**src/rtl/uart_tx_arbiter_pkg.sv**
```systemverilog
// Shared types and constants for the UART transmit arbiter.
// Imported by the arbiter top level.
package uart_arb_pkg;

    localparam logic [7:0] UART_LF = 8'h0A;

    typedef enum logic {
        ARB_IDLE,
        ARB_LOCKED
    } arb_state_e;

endpackage

```
**src/rtl/uart_tx_arbiter_if.sv**
```systemverilog
// Core byte streams plus the uart_fifo transmit side.
// The master drives requests and FIFO status; the slave is the arbiter.
interface uart_tx_arbiter_if #(
    parameter int NCORES = 4
);
    localparam int GW = $clog2(NCORES);

    logic [NCORES-1:0]   req_valid;
    logic [NCORES*8-1:0] req_data;
    logic [NCORES-1:0]   req_ready;
    logic                tx_fifo_full;
    logic [7:0]          tx_byte;
    logic                transmit;
    logic [GW-1:0]       grant_id;
    logic                busy;

    modport master (
        output req_valid,
        output req_data,
        output tx_fifo_full,
        input  req_ready,
        input  tx_byte,
        input  transmit,
        input  grant_id,
        input  busy
    );

    modport slave (
        input  req_valid,
        input  req_data,
        input  tx_fifo_full,
        output req_ready,
        output tx_byte,
        output transmit,
        output grant_id,
        output busy
    );

endinterface

```
**src/rtl/uart_tx_arbiter_rr_pick.sv**
```systemverilog
// Rotating priority encoder: first requester above last, with wrap.
// Purely combinational; winner holds last when nobody requests.
module uart_rr_pick #(
    parameter  int N = 4,
    localparam int W = $clog2(N)
) (
    input  logic [N-1:0] req,
    input  logic [W-1:0] last,
    output logic         any,
    output logic [W-1:0] winner
);

    logic         found;
    logic [W-1:0] sel;

    // Scan last+1 .. last+N so last itself has the lowest priority
    always_comb begin
        any    = |req;
        winner = last;
        found  = 1'b0;
        sel    = '0;
        for (int k = 1; k <= N; k++) begin
            sel = W'((int'(last) + k) % N);
            if (!found && req[sel]) begin
                winner = sel;
                found  = 1'b1;
            end
        end
    end

endmodule

```
**src/rtl/uart_tx_arbiter.sv**
```systemverilog
// Grants one core exclusive use of the UART TX FIFO per line.
// Ownership ends on line feed, line-length cap or owner idle timeout.
module uart_tx_arbiter
    import uart_arb_pkg::*;
#(
    parameter int NCORES   = 4,
    parameter int TIMEOUT  = 1024,
    parameter int MAX_LINE = 128
) (
    input  logic clk,
    input  logic reset,
    uart_tx_arbiter_if.slave bus
);

    localparam int GW = $clog2(NCORES);
    localparam int BW = $clog2(MAX_LINE + 1);
    localparam int IW = $clog2(TIMEOUT);

    arb_state_e    state_q, state_d;
    logic [GW-1:0] grant_q, grant_d;
    logic [GW-1:0] last_q, last_d;
    logic [BW-1:0] bytes_q, bytes_d;
    logic [IW-1:0] idle_q, idle_d;

    logic              pick_any;
    logic [GW-1:0]     pick_winner;
    logic              owner_valid;
    logic [7:0]        owner_data;
    logic              xfer;
    logic              release_now;
    logic [NCORES-1:0] ready_vec;
    logic [7:0]        byte_out;

    uart_rr_pick #(
        .N (NCORES)
    ) u_pick (
        .req    (bus.req_valid),
        .last   (last_q),
        .any    (pick_any),
        .winner (pick_winner)
    );

    // Select the owner's lane and gate the transfer on FIFO space
    always_comb begin
        owner_valid = 1'b0;
        owner_data  = 8'h00;
        for (int i = 0; i < NCORES; i++) begin
            if (grant_q == GW'(i)) begin
                owner_valid = bus.req_valid[i];
                owner_data  = bus.req_data[8*i +: 8];
            end
        end
        xfer      = (state_q == ARB_LOCKED) && owner_valid && !bus.tx_fifo_full;
        byte_out  = xfer ? owner_data : 8'h00;
        ready_vec = xfer ? (NCORES'(1) << grant_q) : '0;
    end

    // Next-state logic: arbitration in IDLE, line tracking in LOCKED
    always_comb begin
        state_d     = state_q;
        grant_d     = grant_q;
        last_d      = last_q;
        bytes_d     = bytes_q;
        idle_d      = idle_q;
        release_now = 1'b0;
        unique case (state_q)
            ARB_IDLE: begin
                if (pick_any) begin
                    grant_d = pick_winner;
                    last_d  = pick_winner;
                    bytes_d = '0;
                    idle_d  = '0;
                    state_d = ARB_LOCKED;
                end
            end
            ARB_LOCKED: begin
                if (xfer) begin
                    bytes_d = bytes_q + BW'(1);
                    idle_d  = '0;
                    if (owner_data == UART_LF || bytes_d == BW'(MAX_LINE)) begin
                        release_now = 1'b1;
                    end
                end else if (!owner_valid) begin
                    // A blocked but valid owner is not idle, so only this path counts
                    if (idle_q == IW'(TIMEOUT - 1)) begin
                        release_now = 1'b1;
                    end else begin
                        idle_d = idle_q + IW'(1);
                    end
                end
                if (release_now) begin
                    state_d = ARB_IDLE;
                    last_d  = grant_q;
                end
            end
        endcase
    end

    // State and counter registers
    always_ff @(posedge clk or posedge reset) begin
        if (reset) begin
            state_q <= ARB_IDLE;
            grant_q <= '0;
            last_q  <= GW'(NCORES - 1);
            bytes_q <= '0;
            idle_q  <= '0;
        end else begin
            state_q <= state_d;
            grant_q <= grant_d;
            last_q  <= last_d;
            bytes_q <= bytes_d;
            idle_q  <= idle_d;
        end
    end

    assign bus.transmit  = xfer;
    assign bus.tx_byte   = byte_out;
    assign bus.req_ready = ready_vec;
    assign bus.grant_id  = grant_q;
    assign bus.busy      = (state_q == ARB_LOCKED);

endmodule

```
**src/flat_wrapper.sv**
```systemverilog
// flat-port wrapper written by rule: the top's interface ports become plain ports
module uart_tx_arbiter_flat import uart_arb_pkg::*;
#(
    parameter int NCORES   = 4,
    parameter int TIMEOUT  = 1024,
    parameter int MAX_LINE = 128
)
  (clk, reset, bus_req_valid, bus_req_data, bus_tx_fifo_full, bus_req_ready, bus_tx_byte, bus_transmit, bus_grant_id, bus_busy);
  uart_tx_arbiter_if #(.NCORES(NCORES)) bus_i ();
  input  logic clk;
  input  logic reset;
  input wire logic [$bits(bus_i.req_valid)-1:0] bus_req_valid;
  input wire logic [$bits(bus_i.req_data)-1:0] bus_req_data;
  input wire logic [$bits(bus_i.tx_fifo_full)-1:0] bus_tx_fifo_full;
  output wire logic [$bits(bus_i.req_ready)-1:0] bus_req_ready;
  output wire logic [$bits(bus_i.tx_byte)-1:0] bus_tx_byte;
  output wire logic [$bits(bus_i.transmit)-1:0] bus_transmit;
  output wire logic [$bits(bus_i.grant_id)-1:0] bus_grant_id;
  output wire logic [$bits(bus_i.busy)-1:0] bus_busy;
  assign bus_i.req_valid = bus_req_valid;
  assign bus_i.req_data = bus_req_data;
  assign bus_i.tx_fifo_full = bus_tx_fifo_full;
  assign bus_req_ready = bus_i.req_ready;
  assign bus_tx_byte = bus_i.tx_byte;
  assign bus_transmit = bus_i.transmit;
  assign bus_grant_id = bus_i.grant_id;
  assign bus_busy = bus_i.busy;
  uart_tx_arbiter #(.NCORES(NCORES), .TIMEOUT(TIMEOUT), .MAX_LINE(MAX_LINE)) u_core (.clk(clk), .reset(reset), .bus(bus_i));
endmodule
```
**config.mk**
```make
export PLATFORM = ihp-sg13g2
export DESIGN_NAME = uart_tx_arbiter_flat
export DESIGN_NICKNAME = d
export VERILOG_FILES = /design/src/rtl/uart_tx_arbiter_pkg.sv /design/src/rtl/uart_tx_arbiter_if.sv /design/src/rtl/uart_tx_arbiter_rr_pick.sv /design/src/rtl/uart_tx_arbiter.sv /design/src/flat_wrapper.sv
export SDC_FILE = /design/constraint.sdc
export NUM_CORES = 1
export LEC_CHECK = 0
export ABC_AREA = 1
export BUFFER_PORTS_ARGS = -buffer_cell sg13g2_buf_2
export CAP_MARGIN = 20
export CELL_PAD_IN_SITES_DETAIL_PLACEMENT = 0
export CELL_PAD_IN_SITES_GLOBAL_PLACEMENT = 1
export CORE_MARGIN = 18
export CORE_UTILIZATION = 39
export DETAILED_ROUTE_END_ITERATION = 8
export PLACE_DENSITY = 0.78
export REMOVE_ABC_BUFFERS = 1
export SYNTH_ARGS = -nofsm -noshare
export SYNTH_HDL_FRONTEND = slang
export SYNTH_SLANG_ARGS = --single-unit
```
**constraint.sdc**
```tcl
create_clock -name clk -period 1.3 [get_ports clk]
set_input_delay 0.13 -clock clk [delete_from_list [all_inputs] [get_ports clk]]
set_output_delay 0.13 -clock clk [all_outputs]
set_load 0.02 [all_outputs]
```
==> impl_metrics.toml, run 1 <==
[outcome]
outcome = "finished, violations left"
violations = "setup timing"

[global_routing]
antenna_found_initial = 0
grt_max_degree = 9
grt_pass1_wl_um = 12140
grt_pass1_vias = 2167
grt_util_all_layers = 0.06503
gr-total-overflow = 0

[pwr]
p_per_area_nw_per_um2 = 777.5
ir_drop_mv = 7.905
leakagePower_nw = 249.8

[yosys]
synth.distinct_cells = 25
synth_xor_area_frac = 0.01295
synth-seq-area-share = 0.3350
synth_comb_area_leader = "simple AND/OR/NAND/NOR gates"
synth.avg_cell_area_um2 = 11.14
yosys_warnings = 1
yosys-mux-area-fraction = 0
syn_area_um2 = 3364
synth_cells = 302
synth-seq-cells = 23
synth_compound_area_frac = 0.05716
synth-simple-area-share = 0.5054

[drt]
wl_per_cell_um = 18.50
wl_metal3_um = 3023
drt.antenna.violating_nets = 0
drt-metal2-wl_um = 4634
viasPerCell = 5.029
metal4_length_um = 129
first_iter_violations = 120
drt-total-wl_um = 7788
dr.max_layer_used = "Metal4"
firstDrtPassIters = 4
drc = 0
num_vias = 2117

[cts]
cts_buffers = 5
cts_sinks = 23
path_clk_slew_ns = 0.04
htreeDepth = 2
root_buffer = "buf_4"
clk_path_buf_depth = 2
clkLatencyLatePin_ns = 0.19
cts_tree = "done"

[layout]
drive_above_1_share = 0.3325
postLayoutCoreUtil = 0.5592
insertedDiodeCount = 0
nNetsFinal = 461
fillCellCount = 527
syn_to_final_growth_pct = 39.00

[floorplan]
core_um2 = 8361
fp-row-count = 24
ios = 55
start_util = 0.4023
die_x_um = 128.9
die_y_um = 128.9
taps = 0
fp.dieArea_um2 = 16610

[timing]
rsz0062_at_grt = "yes"
report.final.hold_viol_count = 0
fin_worst_hold_slack_ns = 0.2128
finalMaxSlewViolations = 0
final-setup-viol-count = 1
worst_pin_slew_ns = 0.2666
setup_slack_ns = -0.01464
fmax_ghz = 0.7607
layout_min_cycle_time_ns = 1.315
drv_fanout = 0
fin_crit_sh = 1.011
finClkSkew_ns = 0.004478
slew_headroom = 0.8937

[critical_path]
required_ns = 1.17
critPathKind = "flip-flop to output pin"
crit_path_start_kind = "flip-flop"
end_kind = "output pin"
arrival_ns = 1.18
crit_path_max_fanout = 8

[placed_design]
dp_hpwl_um = 6150
place_congestion = 0.4437
numPortBuffers = 54

[min_path]
holdCritPathClass = "primary input to asynchronous set/reset pin"

[run]
max-cap-violations = 0
-- cell usage after synthesis --
cell type | count | share of area
nor4_1 | 1 | 0.0032
buf_1 | 2 | 0.0043
a21oi_1 | 11 | 0.030
nand2_1 | 85 | 0.18
xor2_1 | 1 | 0.0043
nand2_2 | 7 | 0.023
nor3_2 | 1 | 0.0049
nor2b_1 | 11 | 0.030
nor3_1 | 11 | 0.030
buf_8 | 1 | 0.0070
nand2b_2 | 1 | 0.0043
nor2b_2 | 2 | 0.0076
nand3_1 | 27 | 0.073
nand4_1 | 2 | 0.0065
nand2b_1 | 5 | 0.013
inv_2 | 3 | 0.0065
dfrbpq_1 | 23 | 0.33
buf_2 | 2 | 0.0054
xnor2_1 | 2 | 0.0086
inv_1 | 33 | 0.053
nor2_1 | 56 | 0.12
buf_4 | 3 | 0.013
nor2_2 | 2 | 0.0065
o21ai_1 | 9 | 0.024
a22oi_1 | 1 | 0.0032
-- critical path, cell delays in order, from the launching register on --
cell,delay (ns)
dfrbpq_2,0.21
buf_2,0.09
nor2_2,0.09
nand2_2,0.05
nand3_1,0.06
nand2b_2,0.07
buf_8,0.09
buf_8,0.07
buf_16,0.07
nor2_1,0.06
buf_2,0.11
-- layer usage --
metal	global-route usage	up-vias
Metal5	0	-
Metal4	0	0
Metal3	0.09841	18
Metal2	0.1702	900
Metal1	-	1199
-- sequential cells by signal (all words and copies together), names as in the netlist --
register / flops
u_core.bytes_q: 8
u_core.bus.busy: 1
u_core.idle_q: 10
u_core.last_q: 2
u_core.bus.grant_id: 2
-- area by class of cell --
cell class	instances	area (um^2)	share of cell area
clock buffer	5	72.58	0.01552
clock inverter	1	5.443	0.001164
inverter	36	208.7	0.04463
multi-input combinational	235	2088	0.4466
sequential	23	1136	0.2429
timing repair buffer	121	1165	0.2491
-- per-stage QoR --
step	area (um^2)	total power [mW]	cells	setup TNS [ns]	setup WS, ns
2_1_floorplan	3264	2.283	294	-2.808	-0.2059
3_3_place_gp	4110	2.907	392	-0.007202	-0.007202
3_5_place_dp	4110	2.922	392	-0.1431	-0.05238
4_1_cts	4364	3.364	413	-0.09166	-0.01690
5_1_grt	4676	3.930	421	-2.280	-0.1145
6_report	4676	3.635	421	-0.01464	-0.01464
-- cells by family (layout without fill, tap and decap cells) --
logic type	count (synthesis)	after routing
AND/OR/NAND/NOR	211	211
buffers and inverters	44	163
flip-flops	23	23
AO/OA/AOI/OAI	21	21
XOR/XNOR	3	3
-- power by group --
part           switching (mW)  total [mW]  internal (mW)
Sequential              0.107        1.34           1.23
Clock                   0.146       0.290          0.144
Combinational            1.07        2.01          0.932
-- layout by cell type, fill, tap and decap left out, drive strengths merged --
| master | Yosys | final |
|---|---|---|
| buf | 8 | 126 |
| nand2 | 92 | 92 |
| nor2 | 58 | 58 |
| inv | 36 | 37 |
| nand3 | 27 | 27 |
| dfrbpq | 23 | 23 |
| nor2b | 13 | 13 |
| nor3 | 12 | 12 |
| a21oi | 11 | 11 |
| o21ai | 9 | 9 |
| nand2b | 6 | 6 |
| nand4 | 2 | 2 |
| xnor2 | 2 | 2 |
| nor4 | 1 | 1 |
| a22oi | 1 | 1 |
| xor2 | 1 | 1 |
-- worst paths after layout --
kind                                         from                end  slack [ns]  cells past startpoint
min                                         reset   u_core.idle_q[2]        0.21                      2
min reg2reg                     u_core.bytes_q[5]  u_core.bytes_q[5]        0.28                      2
min in group clk                u_core.bytes_q[5]  u_core.bytes_q[5]        0.28                      2
max in group asynchronous                   reset   u_core.last_q[1]        0.79                      3
max reg2reg                      u_core.idle_q[1]   u_core.last_q[0]           0                     12
max                        u_core.bus.grant_id[1]     bus_tx_byte[2]       -0.01                     10
-- timing repair --
| item | CTS | global route |
|---|---|---|
| hold buffers | 0 | 0 |
| gates resized for setup | 18 | 52 |
| pin swaps | 7 | 14 |
| gates cloned | 0 | 0 |
| setup endpoints to repair | 23 | 30 |
| setup buffers | 16 | 9 |
Power figures use the tool's default switching activity.
==> run 2: changes to the inputs <==
- CORE_UTILIZATION: 39 -> 41
- CTS_BUF_LIST: unset -> sg13g2_buf_2 sg13g2_buf_4 sg13g2_buf_8
- PLACE_DENSITY: 0.78 -> 0.8
- SYNTH_HIERARCHICAL: unset -> 1
==> impl_metrics.toml, run 2 <==
[outcome]
outcome = "complete, no violations"

[global_routing]
grt_max_degree = 9
grt_util_all_layers = 0.06241
grt_pass1_vias = 2041
grt_pass1_wl_um = 11480
gr-total-overflow = 0
antenna_found_initial = 0

[yosys]
ys_top_cells_by_area = "dfrbpq_1 (32%), nand2_1 (13%), nor2_1 (12%), nand3_1 (8.3%), inv_1 (4.5%)"
synth.distinct_cells = 28
synth-seq-area-share = 0.3234
netlist.area_leader.share = 0.3234
synth.avg_cell_area_um2 = 11.54
yosysMostFrequentCell = "nand2_1"
synth_cells = 302
ys.flop_type = "dfrbpq_1"
syn_area_um2 = 3484
yosys_warnings = 5
synth_largest_area_cell = "dfrbpq_1"
synth_common_cells = "nand2_1 (63), nor2_1 (56), nand3_1 (32), inv_1 (29), dfrbpq_1 (23)"
synth-seq-cells = 23

[pwr]
pwr-share-seq = 0.349
p_int_mw = 2.476
p_sw_frac = 0.3802
p_comb_frac = 0.575
switching_power_mw = 1.519
leakagePower_nw = 251.4
pwr-share-clk = 0.076
ir_drop_mv = 7.565
p_total_mw = 3.996
p_per_area_nw_per_um2 = 867.7

[run]
max-cap-violations = 0

[critical_path]
crit_chain = "nand2_2 > nor3_2 > nand4_1 > nor3_2 > buf_2 > nand3_1 > nand2_2 > nand2_2 > nand2_1 > nand2_1"
crit_path_max_fanout = 4
crit_path_start_kind = "flip-flop"
path_buf_inv = 1
slowest_delay_ns = 0.20
crit_slowest_cell = "dfrbpq_2"
arrival_ns = 1.33
critPathKind = "flip-flop to flip-flop"
end_kind = "flip-flop"
critPathTopFamily = "simple AND/OR/NAND/NOR gates"
cp_common_cell = "nand2_2"
required_ns = 1.38

[drt]
wl_per_cell_um = 18.81
num_vias = 2076
drt-total-wl_um = 7618
drc = 0
viasPerCell = 5.126
firstDrtPassIters = 4
drt.antenna.violating_nets = 0
first_iter_violations = 106

[timing]
drv_fanout = 0
rsz0062_at_grt = "yes"
finalMaxSlewViolations = 0
fin_crit_sh = 0.9581
final-setup-viol-count = 0
report.final.hold_viol_count = 0
layout_min_cycle_time_ns = 1.246
fmax_ghz = 0.8029
tns_ns = 0
finClkSkew_ns = 0.001310
slew_headroom = 0.9042
worst_pin_slew_ns = 0.2403

[layout]
largestRegisters = "u_core/idle_q (10), u_core/bytes_q (8)"
layout_common_cells = "buf_2 (59), nor2_1 (48), nand2_1 (45)"
largest-register = "u_core/idle_q"
insertedDiodeCount = 0
postLayoutCoreUtil = 0.5537
syn_to_final_growth_pct = 32.19
largest_reg_flops = 10
nNetsFinal = 445
drive_above_1_share = 0.3481
layout_commonest_cell = "buf_2"
fillCellCount = 520

[floorplan]
ios = 55
core_um2 = 8317
fp-row-count = 24
taps = 0
die_x_um = 128.2
start_util = 0.4188
fp.dieArea_um2 = 16430
die_y_um = 128.2

[placed_design]
dp_hpwl_um = 6049
place_congestion = 0.5225
numPortBuffers = 54

[cts]
cts_buffers = 5
cts_tree = "done"
root_buffer = "buf_4"
clkLatencyLatePin_ns = 0.19
ctsHoldBuffers = 0
htreeDepth = 2
clk_path_buf_depth = 2
path_clk_slew_ns = 0.04
cts_sinks = 23

[min_path]
holdCritPathClass = "primary input to asynchronous set/reset pin"
## run 2: cell types whose count changed after synthesis, sizes merged, moves of 2 or more
cell | previous run | this run
a21oi | 11 | 8
inv | 36 | 34
nand2 | 92 | 76
nand3 | 27 | 32
nor2 | 58 | 62
nor2b | 13 | 18
nor3 | 12 | 17
## run 2: cells by family (layout without fill, tap and decap cells)
family / Yosys count / count (layout) / synth area share
and+or+nand+nor: 215 / 215 / 0.5156
buffers and inverters: 42 / 145 / 0.09479
DFF: 23 / 23 / 0.3234
AOI/OAI and AO/OA: 18 / 18 / 0.04946
xor gates and xnor gates: 4 / 4 / 0.01667
## run 2: repair_timing
| item | in CTS | in global routing |
|---|---|---|
| gates cloned | 0 | 0 |
| resized for setup | 4 | 49 |
| setup buffers | 3 | 20 |
| pin swaps | 1 | 22 |
| endpoints found under the setup margin | 8 | 26 |
## run 2: per-layer routing
layer	wire length [um]	up-vias	share of wire	track usage
Metal1	-	1174	-	-
Metal2	4392	885	0.58	0.1550
Metal3	3173	17	0.42	0.1009
Metal4	53	0	0.0070	0
Metal5	0	-	0	0
## run 2: power groups by stage
| stage | Combinational, mW | Sequential [mW] | Clock [mW] |
|---|---|---|---|
| after floorplan | 1.14 | 1.41 | 0 |
| after global placement | 1.81 | 1.38 | 0 |
| after detailed placement | 1.82 | 1.38 | 0 |
| after CTS | 1.85 | 1.38 | 0.314 |
| after global routing | 2.54 | 1.41 | 0.336 |
| final | 2.30 | 1.39 | 0.304 |
## run 2: worst register-to-register path: cells and delay by family, from the launching register on
kind	cells	stage delay (ns)
buffers and inverters	1	0.12
flip-flops	1	0.20
AND/OR/NAND/NOR	9	0.81
## run 2: path summary, 6_finish.rpt
kind	to	cells past startpoint	slack [ns]	startpoint
max	u_core/last_q[1]	10	0.05	u_core/idle_q[0]
min	u_core/idle_q[2]	2	0.20	reset
max reg2reg	u_core/last_q[1]	10	0.05	u_core/idle_q[0]
min reg2reg	u_core/idle_q[2]	2	0.30	u_core/idle_q[2]
max in group asynchronous	u_core/bus.grant_id[1]	3	0.79	reset
min in group clk	u_core/idle_q[2]	2	0.30	u_core/idle_q[2]
## run 2: area by class of cell
type,count,area (um^2),area share
multi-input cells,237,2143,0.4653
flip-flops and latches,23,1138,0.2470
repair buffers,105,1036,0.2250
inverters,34,210.5,0.04571
clock buffers,5,72.58,0.01576
clock inverters,1,5.443,0.001182
## run 2: through the flow
| stage | instance area (um^2) | instances | setup WS, ns | hold slack (ns) |
|---|---|---|---|---|
| floorplan | 3351 | 294 | -0.2714 | 0.2652 |
| global placement | 4106 | 376 | 0.03441 | 0.2860 |
| detailed placement | 4106 | 376 | 0.008307 | 0.2919 |
| CTS | 4217 | 385 | 0.01056 | 0.2000 |
| global route | 4605 | 405 | -0.04383 | 0.1967 |
| finish | 4605 | 405 | 0.05446 | 0.1984 |
==> run 3: changes to the inputs <==
- ABC_AREA: 1 -> unset
- CORE_UTILIZATION: 41 -> 42
==> impl_metrics.toml, run 3 <==
[outcome]
outcome = "complete, no violations"

[drt]
drc = 0
num_vias = 1716
first_iter_violations = 62
firstDrtPassIters = 4
wl_per_cell_um = 24.34
drt.antenna.violating_nets = 0
drt-total-wl_um = 7009
viasPerCell = 5.958

[critical_path]
r2r-start = "u_core/bus.grant_id[0]"
ff2ff_setup_slack_ns = 0.04
crit_chain = "mux4_1 > or4_1 > and2_2 > a21o_2 > o21ai_1"
regToRegEndpoint = "u_core/idle_q[9]"
critPathTopFamily = "simple AND/OR/NAND/NOR gates"
reg2reg_depth = 5
crit_slowest_cell = "mux4_1"
path_buf_inv = 0
arrival_ns = 1.32
crit_path_start_kind = "flip-flop"
end_kind = "flip-flop"
crit_path_max_fanout = 4
required_ns = 1.36
slowest_delay_ns = 0.29
critPathKind = "flip-flop to flip-flop"

[floorplan]
die_x_um = 121.7
ios = 55
die_y_um = 121.7
core_um2 = 7105
start_util = 0.4341
fp-row-count = 22
fp.dieArea_um2 = 14810
taps = 0

[placed_design]
dp_slack_ns = -0.02993
place_congestion = 0.4381
dp_hpwl_um = 5791
place_area_um2 = 3696
placedCellCount = 276
numPortBuffers = 54

[pwr]
pwr-share-clk = 0.090
pwr-share-seq = 0.426
p_sw_frac = 0.3227
p_comb_frac = 0.484
switching_power_mw = 1.057
p_int_mw = 2.220
p_total_mw = 3.277
ir_drop_mv = 8.766
p_per_area_nw_per_um2 = 842.0
leakagePower_nw = 219.3

[cts]
ctsHoldBuffers = 0
cts_sinks = 23
clkLatencyLatePin_ns = 0.19
clk_path_buf_depth = 2
root_buffer = "buf_4"
cts_tree = "done"
cts_buffers = 5
path_clk_slew_ns = 0.05
htreeDepth = 2

[min_path]
holdCritPathClass = "primary input to flip-flop"
holdPathStages = 3
min-delay-start = "bus_req_valid[0]"
hold_end = "u_core/bus.grant_id[0]"

[yosys]
synth_common_cells = "dfrbpq_1 (23), inv_1 (18), nand2_1 (15), o21ai_1 (14), nor2_1 (13)"
synth.distinct_cells = 31
synth.avg_cell_area_um2 = 15.35
ys_top_cells_by_area = "dfrbpq_1 (37%), mux4_1 (11%), o21ai_1 (4.1%), a21o_1 (3.7%), nand2_1 (3.5%)"
syn_area_um2 = 3084
ys.flop_type = "dfrbpq_1"
synth_cells = 201
yosys_warnings = 5
synth-seq-area-share = 0.3653
synth_largest_area_cell = "dfrbpq_1"
yosysMostFrequentCell = "dfrbpq_1"
synth-seq-cells = 23
netlist.area_leader.share = 0.3653

[timing]
layout_min_cycle_time_ns = 1.264
worst_pin_slew_ns = 0.2930
slew_headroom = 0.8831
finClkSkew_ns = 0.004403
drv_fanout = 0
finalMaxSlewViolations = 0
rsz0062_at_grt = "yes"
fin_worst_hold_slack_ns = 0.2656
tns_ns = 0
final-setup-viol-count = 0
setup_slack_ns = 0.03606
fin_crit_sh = 0.9723
fmax_ghz = 0.7912
report.final.hold_viol_count = 0

[global_routing]
antenna_found_initial = 0
gr-total-overflow = 0
grt_pass1_wl_um = 10890
grt_pass1_vias = 1769
grt_util_all_layers = 0.06643
grt_max_degree = 9

[layout]
layout_commonest_cell = "buf_2"
drive_above_1_share = 0.2708
syn_to_final_growth_pct = 26.18
postLayoutCoreUtil = 0.5478
largestRegisters = "u_core/idle_q (10), u_core/bytes_q (8)"
insertedDiodeCount = 0
fillCellCount = 420
largest_reg_flops = 10
layout_common_cells = "buf_2 (58), buf_1 (26), dfrbpq_1 (21)"
largest-register = "u_core/idle_q"
nNetsFinal = 328
layout.cells.non_filler = 288
fin_area_um2 = 3892

[run]
max-cap-violations = 0
[run 3: cell types whose count changed after synthesis, sizes merged, moves of 8 or more]
cell   previous run  this run
nor3             17         8
mux4              0         9
and2              1        11
nand2            76        16
nand3            32        12
nor2             62        13
nor2b            18        10
inv              34        19
a21o              0         9
[run 3: worst max-delay path by stage]
| stage | start | to | cells after the start |
|---|---|---|---|
| after CTS | u_core/bus.grant_id[1] | bus_tx_byte[0] | 7 |
| after detailed placement | u_core/bus.grant_id[0] | u_core/last_q[0] | 6 |
| after floorplan | u_core/bus.grant_id[0] | u_core/last_q[0] | 6 |
| after global routing | u_core/bus.grant_id[0] | u_core/last_q[0] | 6 |
| after global placement | u_core/bus.grant_id[0] | u_core/last_q[0] | 6 |
| final | u_core/bus.grant_id[0] | u_core/idle_q[9] | 5 |
[run 3: cells by family (layout without fill, tap and decap cells)]
group                     Yosys count  after routing  share of synthesized area
AOI/OAI and AO/OA                  43             43                     0.1452
xor gates and xnor gates            1              1                   0.004706
buffers and inverters              26            113                    0.06707
DFF                                23             23                     0.3653
muxes                              13             13                     0.1347
and+or+nand+nor                    95             95                     0.2830
[run 3: worst min-delay path, delay by kind of cell]
kind	cells	cell delay, ns
compound gates	1	0.09
buf+inv	1	0.08
mux	1	0.12
[run 3: timing repair]
item                                    CTS  global route
endpoints found under the setup margin   16            20
resized for setup                         7            11
setup buffers                             1             5
pin swaps                                 1             8
[run 3: final cells by class]
class / instances / area, um^2 / area share
Sequential cell: 23 / 1130 / 0.2904
Timing Repair Buffer: 88 / 800.2 / 0.2056
Multi-Input combinational cell: 152 / 1774 / 0.4559
Clock inverter: 1 / 5.443 / 0.001399
Inverter: 19 / 108.9 / 0.02797
Clock buffer: 5 / 72.58 / 0.01865
[run 3: power by group through the flow]
| stage | clock network (mW) | registers (mW) | logic [mW] |
|---|---|---|---|
| global route | 0.329 | 1.42 | 1.73 |
| global placement | 0 | 1.40 | 1.46 |
| detailed placement | 0 | 1.40 | 1.48 |
| floorplan | 0 | 1.51 | 0.886 |
| CTS | 0.309 | 1.39 | 1.51 |
| finish | 0.296 | 1.40 | 1.59 |
[run 3: layer usage]
metal / up-vias / wire [um] / GRT usage / part of all wire
Metal1: 926 / - / - / -
Metal2: 771 / 4276 / 0.1791 / 0.61
Metal3: 19 / 2681 / 0.09643 / 0.38
Metal4: 0 / 51 / 0 / 0.0073
Metal5: - / 0 / 0 / 0
